--- src/rtl/video_timing_pkg.sv ---
// Shared raster-timing definitions: standard display modes and the total-length helper
// used by the generator's elaboration checks.
package video_timing_pkg;

    typedef struct packed {
        int h_visible;
        int h_fp;
        int h_sync;
        int h_bp;
        int v_visible;
        int v_fp;
        int v_sync;
        int v_bp;
        bit hsync_pol;
        bit vsync_pol;
    } video_mode_t;

    localparam video_mode_t SVGA_800X600_60 = '{
        h_visible: 800, h_fp: 40, h_sync: 128, h_bp: 88,
        v_visible: 600, v_fp: 1,  v_sync: 4,   v_bp: 23,
        hsync_pol: 1'b1, vsync_pol: 1'b1
    };

    localparam video_mode_t VGA_640X480_60 = '{
        h_visible: 640, h_fp: 16, h_sync: 96, h_bp: 48,
        v_visible: 480, v_fp: 10, v_sync: 2,  v_bp: 33,
        hsync_pol: 1'b0, vsync_pol: 1'b0
    };

    function automatic int calc_total(input int visible, input int fp, input int sync, input int bp);
        return visible + fp + sync + bp;
    endfunction

endpackage

--- src/rtl/sync_delay_line.sv ---
// Clock-enabled shift register that delays a sync signal by DEPTH pixels;
// every stage resets to INIT (the inactive level). DEPTH=0 is a plain wire.
module sync_delay_line #(
    parameter int   DEPTH = 1,
    parameter logic INIT  = 1'b0
) (
    input  logic clk,
    input  logic rst,
    input  logic ce,
    input  logic in,
    output logic out
);

    if (DEPTH == 0) begin : g_wire
        logic unused_ctrl;
        assign unused_ctrl = ^{clk, rst, ce};
        assign out = in;
    end else begin : g_shift
        logic [DEPTH-1:0] stage_q;
        logic [DEPTH-1:0] stage_d;

        // NOTE: every always_comb target gets a default first so no latch is inferred.
        always_comb begin
            stage_d = stage_q;
            if (ce) begin
                stage_d[0] = in;
                for (int i = 1; i < DEPTH; i++) begin
                    stage_d[i] = stage_q[i-1];
                end
            end
        end

        // NOTE: sequential state uses non-blocking assignments only.
        always_ff @(posedge clk) begin
            if (rst) stage_q <= {DEPTH{INIT}};
            else     stage_q <= stage_d;
        end

        assign out = stage_q[DEPTH-1];
    end

endmodule

--- src/rtl/video_timing_gen.sv ---
// Parametrised raster timing generator: pixel/line counters, sync pulses, visible flag,
// line/frame strobes and a completed-frame counter, all advancing on the pixel enable.
module video_timing_gen
    import video_timing_pkg::*;
#(
    parameter int H_VISIBLE  = SVGA_800X600_60.h_visible,
    parameter int H_FP       = SVGA_800X600_60.h_fp,
    parameter int H_SYNC     = SVGA_800X600_60.h_sync,
    parameter int H_BP       = SVGA_800X600_60.h_bp,
    parameter int V_VISIBLE  = SVGA_800X600_60.v_visible,
    parameter int V_FP       = SVGA_800X600_60.v_fp,
    parameter int V_SYNC     = SVGA_800X600_60.v_sync,
    parameter int V_BP       = SVGA_800X600_60.v_bp,
    parameter bit HSYNC_POL  = SVGA_800X600_60.hsync_pol,
    parameter bit VSYNC_POL  = SVGA_800X600_60.vsync_pol,
    parameter int SYNC_DELAY = 1,
    parameter int COUNT_W    = 16,
    parameter int FRAME_W    = 8
) (
    input  logic               clk,
    input  logic               rst,
    input  logic               ce,
    output logic [COUNT_W-1:0] hcount,
    output logic [COUNT_W-1:0] vcount,
    output logic               vis,
    output logic               hsync,
    output logic               vsync,
    output logic               line_start,
    output logic               frame_start,
    output logic [FRAME_W-1:0] frame_cnt
);

    localparam int H_TOTAL = calc_total(H_VISIBLE, H_FP, H_SYNC, H_BP);
    localparam int V_TOTAL = calc_total(V_VISIBLE, V_FP, V_SYNC, V_BP);

    if (COUNT_W <= 0 || FRAME_W <= 0) begin : g_bad_width
        $error("video_timing_gen: COUNT_W and FRAME_W must be non-zero");
    end
    if (longint'(H_TOTAL) > (longint'(1) << COUNT_W) ||
        longint'(V_TOTAL) > (longint'(1) << COUNT_W)) begin : g_bad_total
        $error("video_timing_gen: H_TOTAL/V_TOTAL exceed 2**COUNT_W");
    end
    if (SYNC_DELAY < 0 || SYNC_DELAY > 15) begin : g_bad_delay
        $error("video_timing_gen: SYNC_DELAY must be 0..15");
    end

    // Window bounds carry one extra bit so a total of exactly 2**COUNT_W cannot alias to 0.
    localparam logic [COUNT_W-1:0] H_LAST     = COUNT_W'(H_TOTAL - 1);
    localparam logic [COUNT_W-1:0] V_LAST     = COUNT_W'(V_TOTAL - 1);
    localparam logic [COUNT_W:0]   H_VIS_END  = (COUNT_W+1)'(H_VISIBLE);
    localparam logic [COUNT_W:0]   V_VIS_END  = (COUNT_W+1)'(V_VISIBLE);
    localparam logic [COUNT_W:0]   HS_START   = (COUNT_W+1)'(H_VISIBLE + H_FP);
    localparam logic [COUNT_W:0]   HS_END     = (COUNT_W+1)'(H_VISIBLE + H_FP + H_SYNC);
    localparam logic [COUNT_W:0]   VS_START   = (COUNT_W+1)'(V_VISIBLE + V_FP);
    localparam logic [COUNT_W:0]   VS_END     = (COUNT_W+1)'(V_VISIBLE + V_FP + V_SYNC);
    localparam logic               HS_IDLE    = ~HSYNC_POL;
    localparam logic               VS_IDLE    = ~VSYNC_POL;

    logic [COUNT_W-1:0] hcount_q, hcount_d;
    logic [COUNT_W-1:0] vcount_q, vcount_d;
    logic [FRAME_W-1:0] frame_cnt_q, frame_cnt_d;
    logic               vis_q, vis_d;
    logic               line_start_q, line_start_d;
    logic               frame_start_q, frame_start_d;
    logic               hs_q, hs_d;
    logic               vs_q, vs_d;

    // Decode is done on the next counter values so every registered output
    // describes the hcount/vcount presented alongside it.
    always_comb begin
        hcount_d    = hcount_q;
        vcount_d    = vcount_q;
        frame_cnt_d = frame_cnt_q;
        if (ce) begin
            if (hcount_q == H_LAST) begin
                hcount_d = '0;
                if (vcount_q == V_LAST) begin
                    vcount_d    = '0;
                    frame_cnt_d = frame_cnt_q + 1'b1;
                end else begin
                    vcount_d = vcount_q + 1'b1;
                end
            end else begin
                hcount_d = hcount_q + 1'b1;
            end
        end

        vis_d         = ({1'b0, hcount_d} < H_VIS_END) && ({1'b0, vcount_d} < V_VIS_END);
        line_start_d  = (hcount_d == '0);
        frame_start_d = (hcount_d == '0) && (vcount_d == '0);
        hs_d = ({1'b0, hcount_d} >= HS_START && {1'b0, hcount_d} < HS_END) ? HSYNC_POL : HS_IDLE;
        vs_d = ({1'b0, vcount_d} >= VS_START && {1'b0, vcount_d} < VS_END) ? VSYNC_POL : VS_IDLE;
    end

    always_ff @(posedge clk) begin
        if (rst) begin
            hcount_q      <= '0;
            vcount_q      <= '0;
            frame_cnt_q   <= '0;
            vis_q         <= 1'b1;
            line_start_q  <= 1'b1;
            frame_start_q <= 1'b1;
            hs_q          <= HS_IDLE;
            vs_q          <= VS_IDLE;
        end else begin
            hcount_q      <= hcount_d;
            vcount_q      <= vcount_d;
            frame_cnt_q   <= frame_cnt_d;
            vis_q         <= vis_d;
            line_start_q  <= line_start_d;
            frame_start_q <= frame_start_d;
            hs_q          <= hs_d;
            vs_q          <= vs_d;
        end
    end

    sync_delay_line #(.DEPTH(SYNC_DELAY), .INIT(HS_IDLE)) u_hsync_delay (
        .clk (clk),
        .rst (rst),
        .ce  (ce),
        .in  (hs_q),
        .out (hsync)
    );

    sync_delay_line #(.DEPTH(SYNC_DELAY), .INIT(VS_IDLE)) u_vsync_delay (
        .clk (clk),
        .rst (rst),
        .ce  (ce),
        .in  (vs_q),
        .out (vsync)
    );

    assign hcount      = hcount_q;
    assign vcount      = vcount_q;
    assign vis         = vis_q;
    assign line_start  = line_start_q;
    assign frame_start = frame_start_q;
    assign frame_cnt   = frame_cnt_q;

endmodule

--- config.mk ---
export PLATFORM = asap7
export DESIGN_NAME = video_timing_gen
export DESIGN_NICKNAME = d
export VERILOG_FILES = /design/src/rtl/video_timing_pkg.sv /design/src/rtl/sync_delay_line.sv /design/src/rtl/video_timing_gen.sv
export SDC_FILE = /design/constraint.sdc
export NUM_CORES = 1
export LEC_CHECK = 0
export BUFFER_PORTS_ARGS = -buffer_cell BUFx2_ASAP7_75t_R
export CORE_AREA = 1.5 1.5 10.1 10.3
export CORNER = TC
export CTS_CLUSTER_DIAMETER = 50
export DETAILED_ROUTE_END_ITERATION = 6
export DIE_AREA = 0 0 11.6 11.8
export PLACE_DENSITY = 0.79
export SYNTH_ARGS = -nofsm -noshare
export SYNTH_HDL_FRONTEND = slang
export SYNTH_SLANG_ARGS = --single-unit
--- constraint.sdc ---
# times in ps, capacitances in fF
create_clock -name clk -period 380 [get_ports clk]
set_clock_uncertainty 5 [all_clocks]
set_input_delay 38 -clock clk [delete_from_list [all_inputs] [get_ports clk]]
set_output_delay 38 -clock clk [all_outputs]
set_load 10 [all_outputs]
; ---- Word level (Yosys, flattened, before mapping)
; Index checks and enable logic that the tools add are counted.
[op_classes]
addsub = 3
n_lt_le_gt_ge = 6
n_eq_ne = 2
muxes = 7
reduce_logical = 7
[op_table]
columns = operator, count
row1 = $mux W16, 5
row2 = $lt A16 B10 Y1 const B, 4
row3 = $add A16 B1 Y16 const B, 2
row4 = $ge A16 B10 Y1 const B, 2
row5 = $logic_not A16 Y1, 2
row6 = $eq A16 B10 Y1 const B, 1
row7 = $eq A16 B11 Y1 const B, 1
row8 = $add A8 B1 Y8 const B, 1
row9 = $logic_and A1 B1 Y1, 4
row10 = $reduce_and A3 Y1, 1
row11 = $mux W1, 2
[word_totals]
register_bits = 47
inputBits = 3
output_inout_bits = 45
word_cells = 35

; ---- Longest topological paths before layout
; Gate-level depths: netlist of the first run.
[depth]
ltp_word = 7
ltp_mapped = 9
mapped_depth_nobuf = 7

; ---- Hierarchy
; From an unflattened synthesis of the first run, not the netlist that was laid out.
[hier_totals]
hier_cells = 323
hier_area_um2 = 39.308
[modules_own_cells]
columns = mod, instances, cells_per_inst, area_each_um2, seq_area_each_um2
row1 = video_timing_gen, 1, 313, 38.054, 13.122
row2 = sync_delay_line, 2, 5, 0.627, 0.292

; ---- Worst setup path after synthesis of the first run
; No wires, ideal clock.
[synth_timing]
kind = flip-flop to flip-flop
from = reg vcount_q[4] (netlist: vcount[4])
to = reg frame_cnt_q[7] (netlist: frame_cnt[7])
setup_ps = 15.2
arrival_ps = 346.7
t_required_ps = 359.8
path_slack_ps = 13.0
path_stages_with_launch = 8
n_path_buf = 0
period_less_slack_ps = 367.0
path_cell_list = DFFHQNx1 INVx1 AND4x1 NAND2x1 OR5x1 OR4x1 XNOR2x1 AND2x4
[synth_between]
elab_chain_cells = 2
[synth_rtl]
columns = element, line
row1 = from (decl), video_timing_gen.sv:60  ; logic [COUNT_W-1:0] vcount_q, vcount_d;
row2 = from (signal assigned), video_timing_gen.sv:107  ; vcount_q <= vcount_d;
row3 = $eq A16 B10 Y1, video_timing_gen.sv:77  ; if (vcount_q == V_LAST) begin
row4 = $reduce_and A3 Y1 (no source line), n/a
row5 = to (signal assigned), video_timing_gen.sv:108  ; frame_cnt_q <= frame_cnt_d;
row6 = to (decl), video_timing_gen.sv:61  ; logic [FRAME_W-1:0] frame_cnt_q, frame_cnt_d;
; No other way between the ends.
; A chain may end at the register's enable or synchronous reset.

; ---- Worst setup path in the final report of the first run
[layout_timing]
from = reg hcount_q[1] (netlist: hcount[1])
to = reg hcount_q[15] (netlist: hcount[15])
[layout_between]
elab_chain_cells = 3
word_cells_on_any_way = 4
classes_between = 1 x add/sub / 1 x eq/ne / 2 x mux
[layout_rtl]
columns = element, line
row1 = from (decl), video_timing_gen.sv:59  ; logic [COUNT_W-1:0] hcount_q, hcount_d;
row2 = from (signal assigned), video_timing_gen.sv:106  ; hcount_q <= hcount_d;
row3 = $add A16 B1 Y16 or $eq A16 B11 Y1 (tied branches), "video_timing_gen.sv:84, video_timing_gen.sv:75"
row4 = $mux W16 (*), video_timing_gen.sv:75  ; if (hcount_q == H_LAST) begin
row5 = $mux W16 (*), video_timing_gen.sv:74  ; if (ce) begin
; Mark *: on every way between the ends. The rest lies on a longest branch, timed or not.

==> results of run 1 <==
==> synthesized netlist by cell type (3+ instances only) <==
library cell	instances	share of area (%)
AO31x2	3	1.7
AND4x1	14	3.5
XNOR2x2	14	5.6
AND5x1	7	2.0
AO21x1	16	3.5
BUFx2	6	1.1
OR5x1	5	1.4
XNOR2x1	3	1.3
INVx2	6	0.87
NAND2x1	16	3.5
BUFx3	3	0.65
OR4x1	16	4.1
OAI21x1	5	1.4
BUFx6f	3	1.1
INVx1	45	4.9
OA21x2	6	1.5
AND2x2	18	3.9
DFFHQNx1	47	34
OR3x1	17	3.7
NOR2x1	14	3.0
OR2x2	10	2.2
OA211x2	5	1.4
NOR3x1	3	1.2
AND3x1	24	5.2
==> stage by stage <==
stage / std cells / utilization [%] / cell area, µm²
2_1_floorplan: 324 / - / 40.3
3_3_place_gp: 439 / 61.9 / 45.9
3_5_place_dp: 439 / 61.9 / 45.9
4_1_cts: 447 / 63.8 / 47.3
5_1_grt: 447 / 63.8 / 47.3
6_report: 447 / 63.8 / 47.3
==> final cells by class <==
cell class / instances / area [µm²] / share of cell area [%]
clock buffers: 8 / 1.44 / 3.05
inverters: 52 / 2.41 / 5.08
multi-input cells: 212 / 22.9 / 48.5
flip-flops and latches: 47 / 13.7 / 28.9
well taps: 64 / 1.87 / 3.94
repair buffers: 64 / 4.97 / 10.5
==> power by group <==
group | leakage (µW) | switching (µW) | internal (µW)
clock | 0.00208 | 50.0 | 76.5
sequential | 0.0103 | 1.02 | 146
combinational | 0.0378 | 11.0 | 4.49
total | 0.0502 | 62.0 | 227
==> sequential cells by signal (all words and copies together), names as in the netlist <==
name and flops:
frame_cnt 8, frame_start 1, hcount 16, hs_q 1, line_start 1, u_hsync_delay.out 1
u_vsync_delay.out 1, vcount 16, vis 1, vs_q 1
==> worst paths after layout <==
kind | startpoint | to | cells after the start
hold reg to reg | frame_cnt[6]$_SDFFE_PP0P_ | frame_cnt[6]$_SDFFE_PP0P_ | 2
setup reg to reg | hcount[1]$_SDFF_PP0_ | hcount[15]$_SDFF_PP0_ | 6
setup / recovery | hcount[1]$_SDFF_PP0_ | hcount[15]$_SDFF_PP0_ | 6
hold / removal | rst | vcount[13]$_SDFF_PP0_ | 2
==> routing by layer <==
layer	vias to the layer above	track usage (%)
M2	1639	17.7
M6	0	0
M3	183	15.5
M4	32	2.11
M1	1230	-
M5	0	1.58
M7	-	0
==> cell usage in the layout (no fill, tap or decap), types with 16 or more instances in the layout <==
cell type	n
BUFx2	52
DFFHQNx1	47
INVx1	45
AND3x1	24
AND2x2	18
OR3x1	17
NAND2x1	16
OR4x1	16
AO21x1	16
BUFx3	16
==> cell families (layout without fill, tap and decap cells) <==
group	count (synthesis)	in the layout
buffers and inverters	65	124
flip-flops	47	47
XOR/XNOR	17	17
AO/OA/AOI/OAI	45	45
AND/OR/NAND/NOR	150	150
==> flow_summary.json, run 1 <==
{
  "synth-simple-area-share_pct": 36.7,
  "rsz0062_at_grt": "no",
  "clock_sinks": 47,
  "m3WireLength_um": 410,
  "peakVddDrop_mv": 2.21,
  "slew_violations": 0,
  "nFillCells": 409,
  "numPortBuffers": 47,
  "htree_levels": 2,
  "netlist_area_um2": 40.3,
  "critPathTopFamily": "simple AND/OR/NAND/NOR gates",
  "synthToLayoutAreaGrowth_pct": 17.4,
  "synthFlopType": "DFFHQNx1",
  "cp_cell_sequence": "OR3x1, OR4x1, OR3x1, OR5x1, OAI21x1, OA211x2",
  "routedWlPerCell_um": 1.91,
  "cts_buffers": 5,
  "grt_pass1_wl_mm": 1.37,
  "highest_layer": "M5",
  "grt_pass1_vias": 2855,
  "hpwl_um": 672,
  "layout-drive-gt1-share_pct": 37.1,
  "max_freq_ghz": 2.80,
  "die_x_um": 11.6,
  "grt_max_degree": 21,
  "cts-resized-gates": 0,
  "drt_wl_total_um": 853,
  "r2r_slack_ps": 22,
  "drtAntennaViolNets": 0,
  "path_common_cell": "OR3x1",
  "place_congestion": 0.586,
  "cp_max_fo": 7,
  "outcome": "complete, no violations",
  "syn_nets": 327,
  "cp.required_ps": 421,
  "crit_type": "reg -> reg",
  "period_share_pct": 94.1,
  "ys_async_sr_fraction_pct": 0,
  "root_buffer": "BUFx2",
  "io_pins": 48,
  "max-slew-margin-rel_pct": 65.2,
  "coreArea_um2": 74.2,
  "ys_types": 36,
  "yosysWarnings": 1,
  "fin_nets": 385,
  "fp.dieH_um": 11.8,
  "power.density_nw_per_um2": 6110,
  "netlist_instances": 324,
  "clock_path_buffers": 2,
  "hold-worst-slack_ps": 8.92,
  "crit_path_top_delay_cell": "DFFHQNx1",
  "drt-m2-wl_um": 334,
  "worstHoldPathType": "in -> reg",
  "syn_avg_cell_area_um2": 0.124,
  "worstSkewPairLatency_ps": 58,
  "dr.pass1.iters": 4,
  "post-route-drc-count": 0,
  "crit_path_end_kind": "flop",
  "synth_fa_ha_area_share_pct": 0,
  "cts_setup_buffers": 0,
  "rows": 32,
  "ys_ff_latch": 47,
  "clkTransAtPathRegs_ps": 47,
  "ys_seq_area_share_pct": 34.0,
  "worstSetupStartpointType": "flop",
  "grt_overflow_total": 0,
  "num_vias": 3084,
  "fin_tns_setup_ps": 0,
  "antenna_cells": 0,
  "dieArea_um2": 137,
  "synth_comb_area_leader": "simple AND/OR/NAND/NOR gates",
  "synth_xor_area_share_pct": 6.87,
  "start_util_pct": 54.3,
  "pre_cts_ws_ps": 30.5,
  "grtUsageTotal_pct": 7.62,
  "wl_m4_um": 86,
  "maxCapViolCount": 0,
  "hold_viol_final": 0,
  "p_leak_uw": 0.0502,
  "cp.arrival_ps": 398,
  "fin_crit_ps": 358,
  "cp_num_buf_inv": 0,
  "tightest_slew_ps": 111,
  "fin_ws_ps": 22.4,
  "initialDrtViolationCount": 133,
  "cts_hold_buf": 0,
  "viasPerCell": 6.90,
  "synth-compound-area-share_pct": 13.3,
  "cts_tree": "built",
  "critical_path.max_stage_delay_ps": 74,
  "setup_viol": 0,
  "power_uw": 289
}
Power figures use the tool's default switching activity.
==> run 2, diff against run 1 <==
==> constraint.sdc (replaced) <==
# times in ps, capacitances in fF
create_clock -name clk -period 380 [get_ports clk]
set_clock_uncertainty 5 [all_clocks]
set_input_delay 57 -clock clk [delete_from_list [all_inputs] [get_ports clk]]
set_output_delay 57 -clock clk [all_outputs]
set_load 10 [all_outputs]
==> flow_summary.json, run 2 (synthesis gave the netlist of run 1 again) <==
{
  "hold_viol_final": 0,
  "htree_levels": 2,
  "cts_setup_buffers": 0,
  "min_from": "rst",
  "grt_max_degree": 21,
  "nFillCells": 422,
  "grt_pass1_wl_mm": 1.36,
  "p_leak_uw": 0.0488,
  "p_sw_uw": 62.9,
  "io_pins": 48,
  "routedWlPerCell_um": 1.88,
  "crit_type": "reg -> reg",
  "place_congestion": 0.590,
  "fin_tns_setup_ps": 0,
  "critPathLaunch": "hcount[0]$_SDFF_PP0_",
  "clockPowerShare_pct": 30.6,
  "fin_crit_ps": 362,
  "crit_path_end_kind": "flop",
  "fp.dieH_um": 11.8,
  "worstReg2RegStart": "hcount[0]$_SDFF_PP0_",
  "tightest_slew_ps": 152,
  "setup_viol": 0,
  "hpwl_um": 673,
  "cts_buffers": 5,
  "p_comb_share_pct": 6.7,
  "start_util_pct": 54.3,
  "drt-m2-wl_um": 332,
  "clock_path_buffers": 2,
  "seqPwrFrac_pct": 62.7,
  "synthToLayoutAreaGrowth_pct": 15.6,
  "rows": 32,
  "numPortBuffers": 47,
  "dp_cells": 440,
  "power_uw": 235,
  "max-slew-margin-rel_pct": 52.4,
  "instances_no_fill": 448,
  "cp.arrival_ps": 403,
  "worstSkewPairLatency_ps": 59,
  "viasPerCell": 6.76,
  "num_vias": 3030,
  "post-route-drc-count": 0,
  "pre_cts_ws_ps": 27.2,
  "m3WireLength_um": 411,
  "max_freq_ghz": 2.76,
  "post-route-util_pct": 62.8,
  "register_area_um2": 13.7,
  "peakVddDrop_mv": 1.70,
  "period_share_pct": 95.3,
  "slew_violations": 0,
  "antenna_cells": 0,
  "die_x_um": 11.6,
  "outcome": "complete, no violations",
  "maxCapViolCount": 0,
  "fin_ws_ps": 17.8,
  "grt_pass1_vias": 2861,
  "drtAntennaViolNets": 0,
  "power.density_nw_per_um2": 5050,
  "rsz0062_at_grt": "no",
  "grt_overflow_total": 0,
  "grtUsageTotal_pct": 7.60,
  "layout_common_cells": "52 x BUFx2, 47 x DFFHQNx1, 45 x INVx1",
  "cp.required_ps": 421,
  "coreArea_um2": 74.2,
  "wl_m4_um": 81,
  "fin_nets": 386,
  "multi_input_area_um2": 22.9,
  "final_common_cell": "BUFx2",
  "initialDrtViolationCount": 118,
  "cts_hold_buf": 0,
  "p_sw_share_pct": 26.8,
  "cts_tree": "built",
  "worstSetupStartpointType": "flop",
  "drt_wl_total_um": 843,
  "cts-resized-gates": 0,
  "dr.pass1.iters": 4,
  "clock_sinks": 47,
  "root_buffer": "BUFx2",
  "internal_power_uw": 172,
  "dieArea_um2": 137,
  "worstHoldPathType": "in -> reg",
  "cp_max_fo": 7,
  "layout-drive-gt1-share_pct": 37.2,
  "clkTransAtPathRegs_ps": 47
}
==> run 2: cell count changes in the layout (fill, tap and decap cells not counted) <==
cell,delta
INVx3,+1
BUFx4f,+1
BUFx24,-2
BUFx10,-1
BUFx6f,-1
BUFx3,+2
INVx6,+1
==> run 2: metal layers <==
metal  up-vias  share of wire (%)  GRT usage (%)
M4          26                9.6           2.23
M5           0                2.1           1.64
M6           0                  0              0
M1        1230                  -              -
M3         165                 49           15.8
M7           -                  0              0
M2        1609                 39           17.1
==> run 2: cell type report <==
class	count	share of cell area [%]
timing repair buffer	65	10.7
tap	64	4.01
sequential	47	29.4
clock inverter	2	0.407
multi-input combinational	212	49.2
inverter	52	5.16
clock buffer	6	1.03
==> run 2: path summary, 6_finish.rpt <==
path | endpoint | slack [ps] | cells past startpoint
setup / recovery | hcount[15]$_SDFF_PP0_ | 18 | 6
hold reg to reg | frame_cnt[6]$_SDFFE_PP0P_ | 64 | 2
hold / removal | vcount[4]$_SDFF_PP0_ | 27 | 2
setup reg to reg | hcount[15]$_SDFF_PP0_ | 18 | 6
==> run 2: stage by stage <==
stage	instance area (µm²)	hold WS, ps
finish	46.6	27.5
CTS	46.6	25.6
global route	46.6	23.6
detailed placement	45.9	64.6
global placement	45.9	63.3
floorplan	40.3	54.5
==> run 2: power groups by stage <==
stage	Clock (µW)	Combinational [µW]	Sequential, µW
2_1_floorplan	0	12.7	154
3_3_place_gp	0	15.7	154
3_5_place_dp	0	15.7	154
4_1_cts	73.1	15.8	147
5_1_grt	77.6	16.2	147
6_report	72.0	15.7	147
==> run 2: critical path, cell delays in order, from the launching register on <==
cell and delay, ps:
DFFHQNx1 74, OR3x1 49, OR4x1 59, OR3x1 54
OR5x1 64, OAI21x1 15, OA211x2 27
==> run 3, diff against run 2 <==
--- a/config.mk
+++ b/config.mk
@@ -6,11 +6,11 @@
 export NUM_CORES = 1
 export LEC_CHECK = 0
 export BUFFER_PORTS_ARGS = -buffer_cell BUFx2_ASAP7_75t_R
-export CORE_AREA = 1.5 1.5 10.1 10.3
+export CORE_AREA = 1.5 1.5 9.7 10.7
 export CORNER = TC
 export CTS_CLUSTER_DIAMETER = 50
 export DETAILED_ROUTE_END_ITERATION = 6
-export DIE_AREA = 0 0 11.6 11.8
+export DIE_AREA = 0 0 11.2 12.2
 export PLACE_DENSITY = 0.79
 export SYNTH_ARGS = -nofsm -noshare
 export SYNTH_HDL_FRONTEND = slang
==> flow_summary.json, run 3 (synthesis gave the netlist of run 1 again) <==
{
  "outcome": "complete, no violations",
  "cts_setup_buffers": 0,
  "coreArea_um2": 72.7,
  "drtAntennaViolNets": 0,
  "peakVddDrop_mv": 1.93,
  "nFillCells": 408,
  "numPortBuffers": 47,
  "grt_max_degree": 25,
  "hold_depth": 2,
  "start_util_pct": 55.5,
  "hold_end": "vcount[13]$_SDFF_PP0_",
  "place_congestion": 0.569,
  "instances_no_fill": 444,
  "r2r_slack_ps": 23,
  "hold_viol_final": 0,
  "regToRegEndpoint": "hcount[15]$_SDFF_PP0_",
  "crit_type": "reg -> reg",
  "worstReg2RegStart": "hcount[1]$_SDFF_PP0_",
  "dr.pass1.iters": 4,
  "hpwl_um": 662,
  "routedWlPerCell_um": 1.88,
  "period_share_pct": 94.1,
  "synthToLayoutAreaGrowth_pct": 15.5,
  "clock_path_buffers": 2,
  "grt_overflow_total": 0,
  "fin_crit_ps": 357,
  "tightest_slew_ps": 85.0,
  "p_leak_uw": 0.0484,
  "maxCapViolCount": 0,
  "cts_tree": "built",
  "power.density_nw_per_um2": 5600,
  "fin_tns_setup_ps": 0,
  "rows": 33,
  "root_buffer": "BUFx2",
  "clock_sinks": 47,
  "initialDrtViolationCount": 74,
  "cp_max_fo": 7,
  "rsz0062_at_grt": "no",
  "cts_buffers": 5,
  "final_common_cell": "BUFx2",
  "grt_pass1_wl_mm": 1.36,
  "setup_viol": 0,
  "max_freq_ghz": 2.80,
  "worstSetupStartpointType": "flop",
  "cts-resized-gates": 0,
  "grt_pass1_vias": 2901,
  "layout-drive-gt1-share_pct": 36.2,
  "max-slew-margin-rel_pct": 73.4,
  "dieArea_um2": 137,
  "antenna_cells": 0,
  "cp.arrival_ps": 400,
  "r2r_cells": 6,
  "post-route-drc-count": 0,
  "io_pins": 48,
  "worstHoldPathType": "in -> reg",
  "viasPerCell": 6.91,
  "grtUsageTotal_pct": 7.56,
  "min_from": "rst",
  "slew_violations": 0,
  "fin_nets": 380,
  "layout_common_cells": "52 x BUFx2, 47 x DFFHQNx1, 45 x INVx1",
  "fp.dieH_um": 12.2,
  "worstSkewPairLatency_ps": 58,
  "dp_cells": 436,
  "critPathLaunch": "hcount[1]$_SDFF_PP0_",
  "cp.required_ps": 422,
  "cts_hold_buf": 0,
  "crit_path_end_kind": "flop",
  "num_vias": 3069,
  "htree_levels": 2,
  "die_x_um": 11.2,
  "drt_wl_total_um": 835,
  "clkTransAtPathRegs_ps": 44
}
## run 3: cell count changes in the layout (fill, tap and decap cells not counted)
cell	previous run	this run
BUFx24	0	1
INVx6	1	0
INVx3	1	0
BUFx4f	1	2
BUFx3	18	11
BUFx6f	0	1
## run 3: worst max path at each step
stage,end,cells after the start
after floorplan,frame_cnt[7]$_SDFFE_PP0P_,7
after global placement,hcount[15]$_SDFF_PP0_,6
after detailed placement,hcount[15]$_SDFF_PP0_,6
after CTS,hcount[15]$_SDFF_PP0_,6
after global routing,hcount[15]$_SDFF_PP0_,6
final,hcount[15]$_SDFF_PP0_,6
## run 3: report_power, final
group | switching (µW) | total [µW] | internal, µW | leakage, µW
Sequential | 1.03 | 147 | 146 | 0.0103
Combinational | 10.9 | 15.5 | 4.50 | 0.0367
Clock | 48.7 | 97.6 | 48.9 | 0.00133
## run 3: through the flow
stage | setup WS (ps) | utilization (%) | total power (µW) | hold WS [ps] | cell area [µm²]
finish | 22.5 | 64.1 | 260 | 28.2 | 46.6
global route | 13.8 | 64.1 | 267 | 26.1 | 46.6
CTS | 23.0 | 64.1 | 261 | 26.4 | 46.6
detailed placement | 26.5 | 62.7 | 170 | 63.8 | 45.5
global placement | 28.3 | 62.7 | 170 | 63.3 | 45.5
floorplan | 13.0 | - | 167 | 54.5 | 40.3
## run 3: worst max-delay path, stage by stage, from the launching register on
cell	delay [ps]
DFFHQNx1	74
OR3x1	49
OR4x1	57
OR3x1	54
OR5x1	63
OAI21x1	15
OA211x2	29
## run 3: cell type report
type	count	area (µm²)	share of cell area, %
multi-input combinational	212	22.9	49.3
sequential	47	13.7	29.4
timing repair buffer	59	4.53	9.74
inverter	52	2.41	5.17
tap	66	1.92	4.13
clock buffer	8	1.04	2.22
## run 3: routing by layer
metal  vias to the layer above  global-route usage [%]  routed length, µm
M6                           0                       0                  0
M5                           0                    1.56                 22
M3                         189                    16.1                423
M2                        1627                    16.5                305
M4                          34                    2.34                 83
M7                           -                       0                  0
M1                        1219                       -                  -
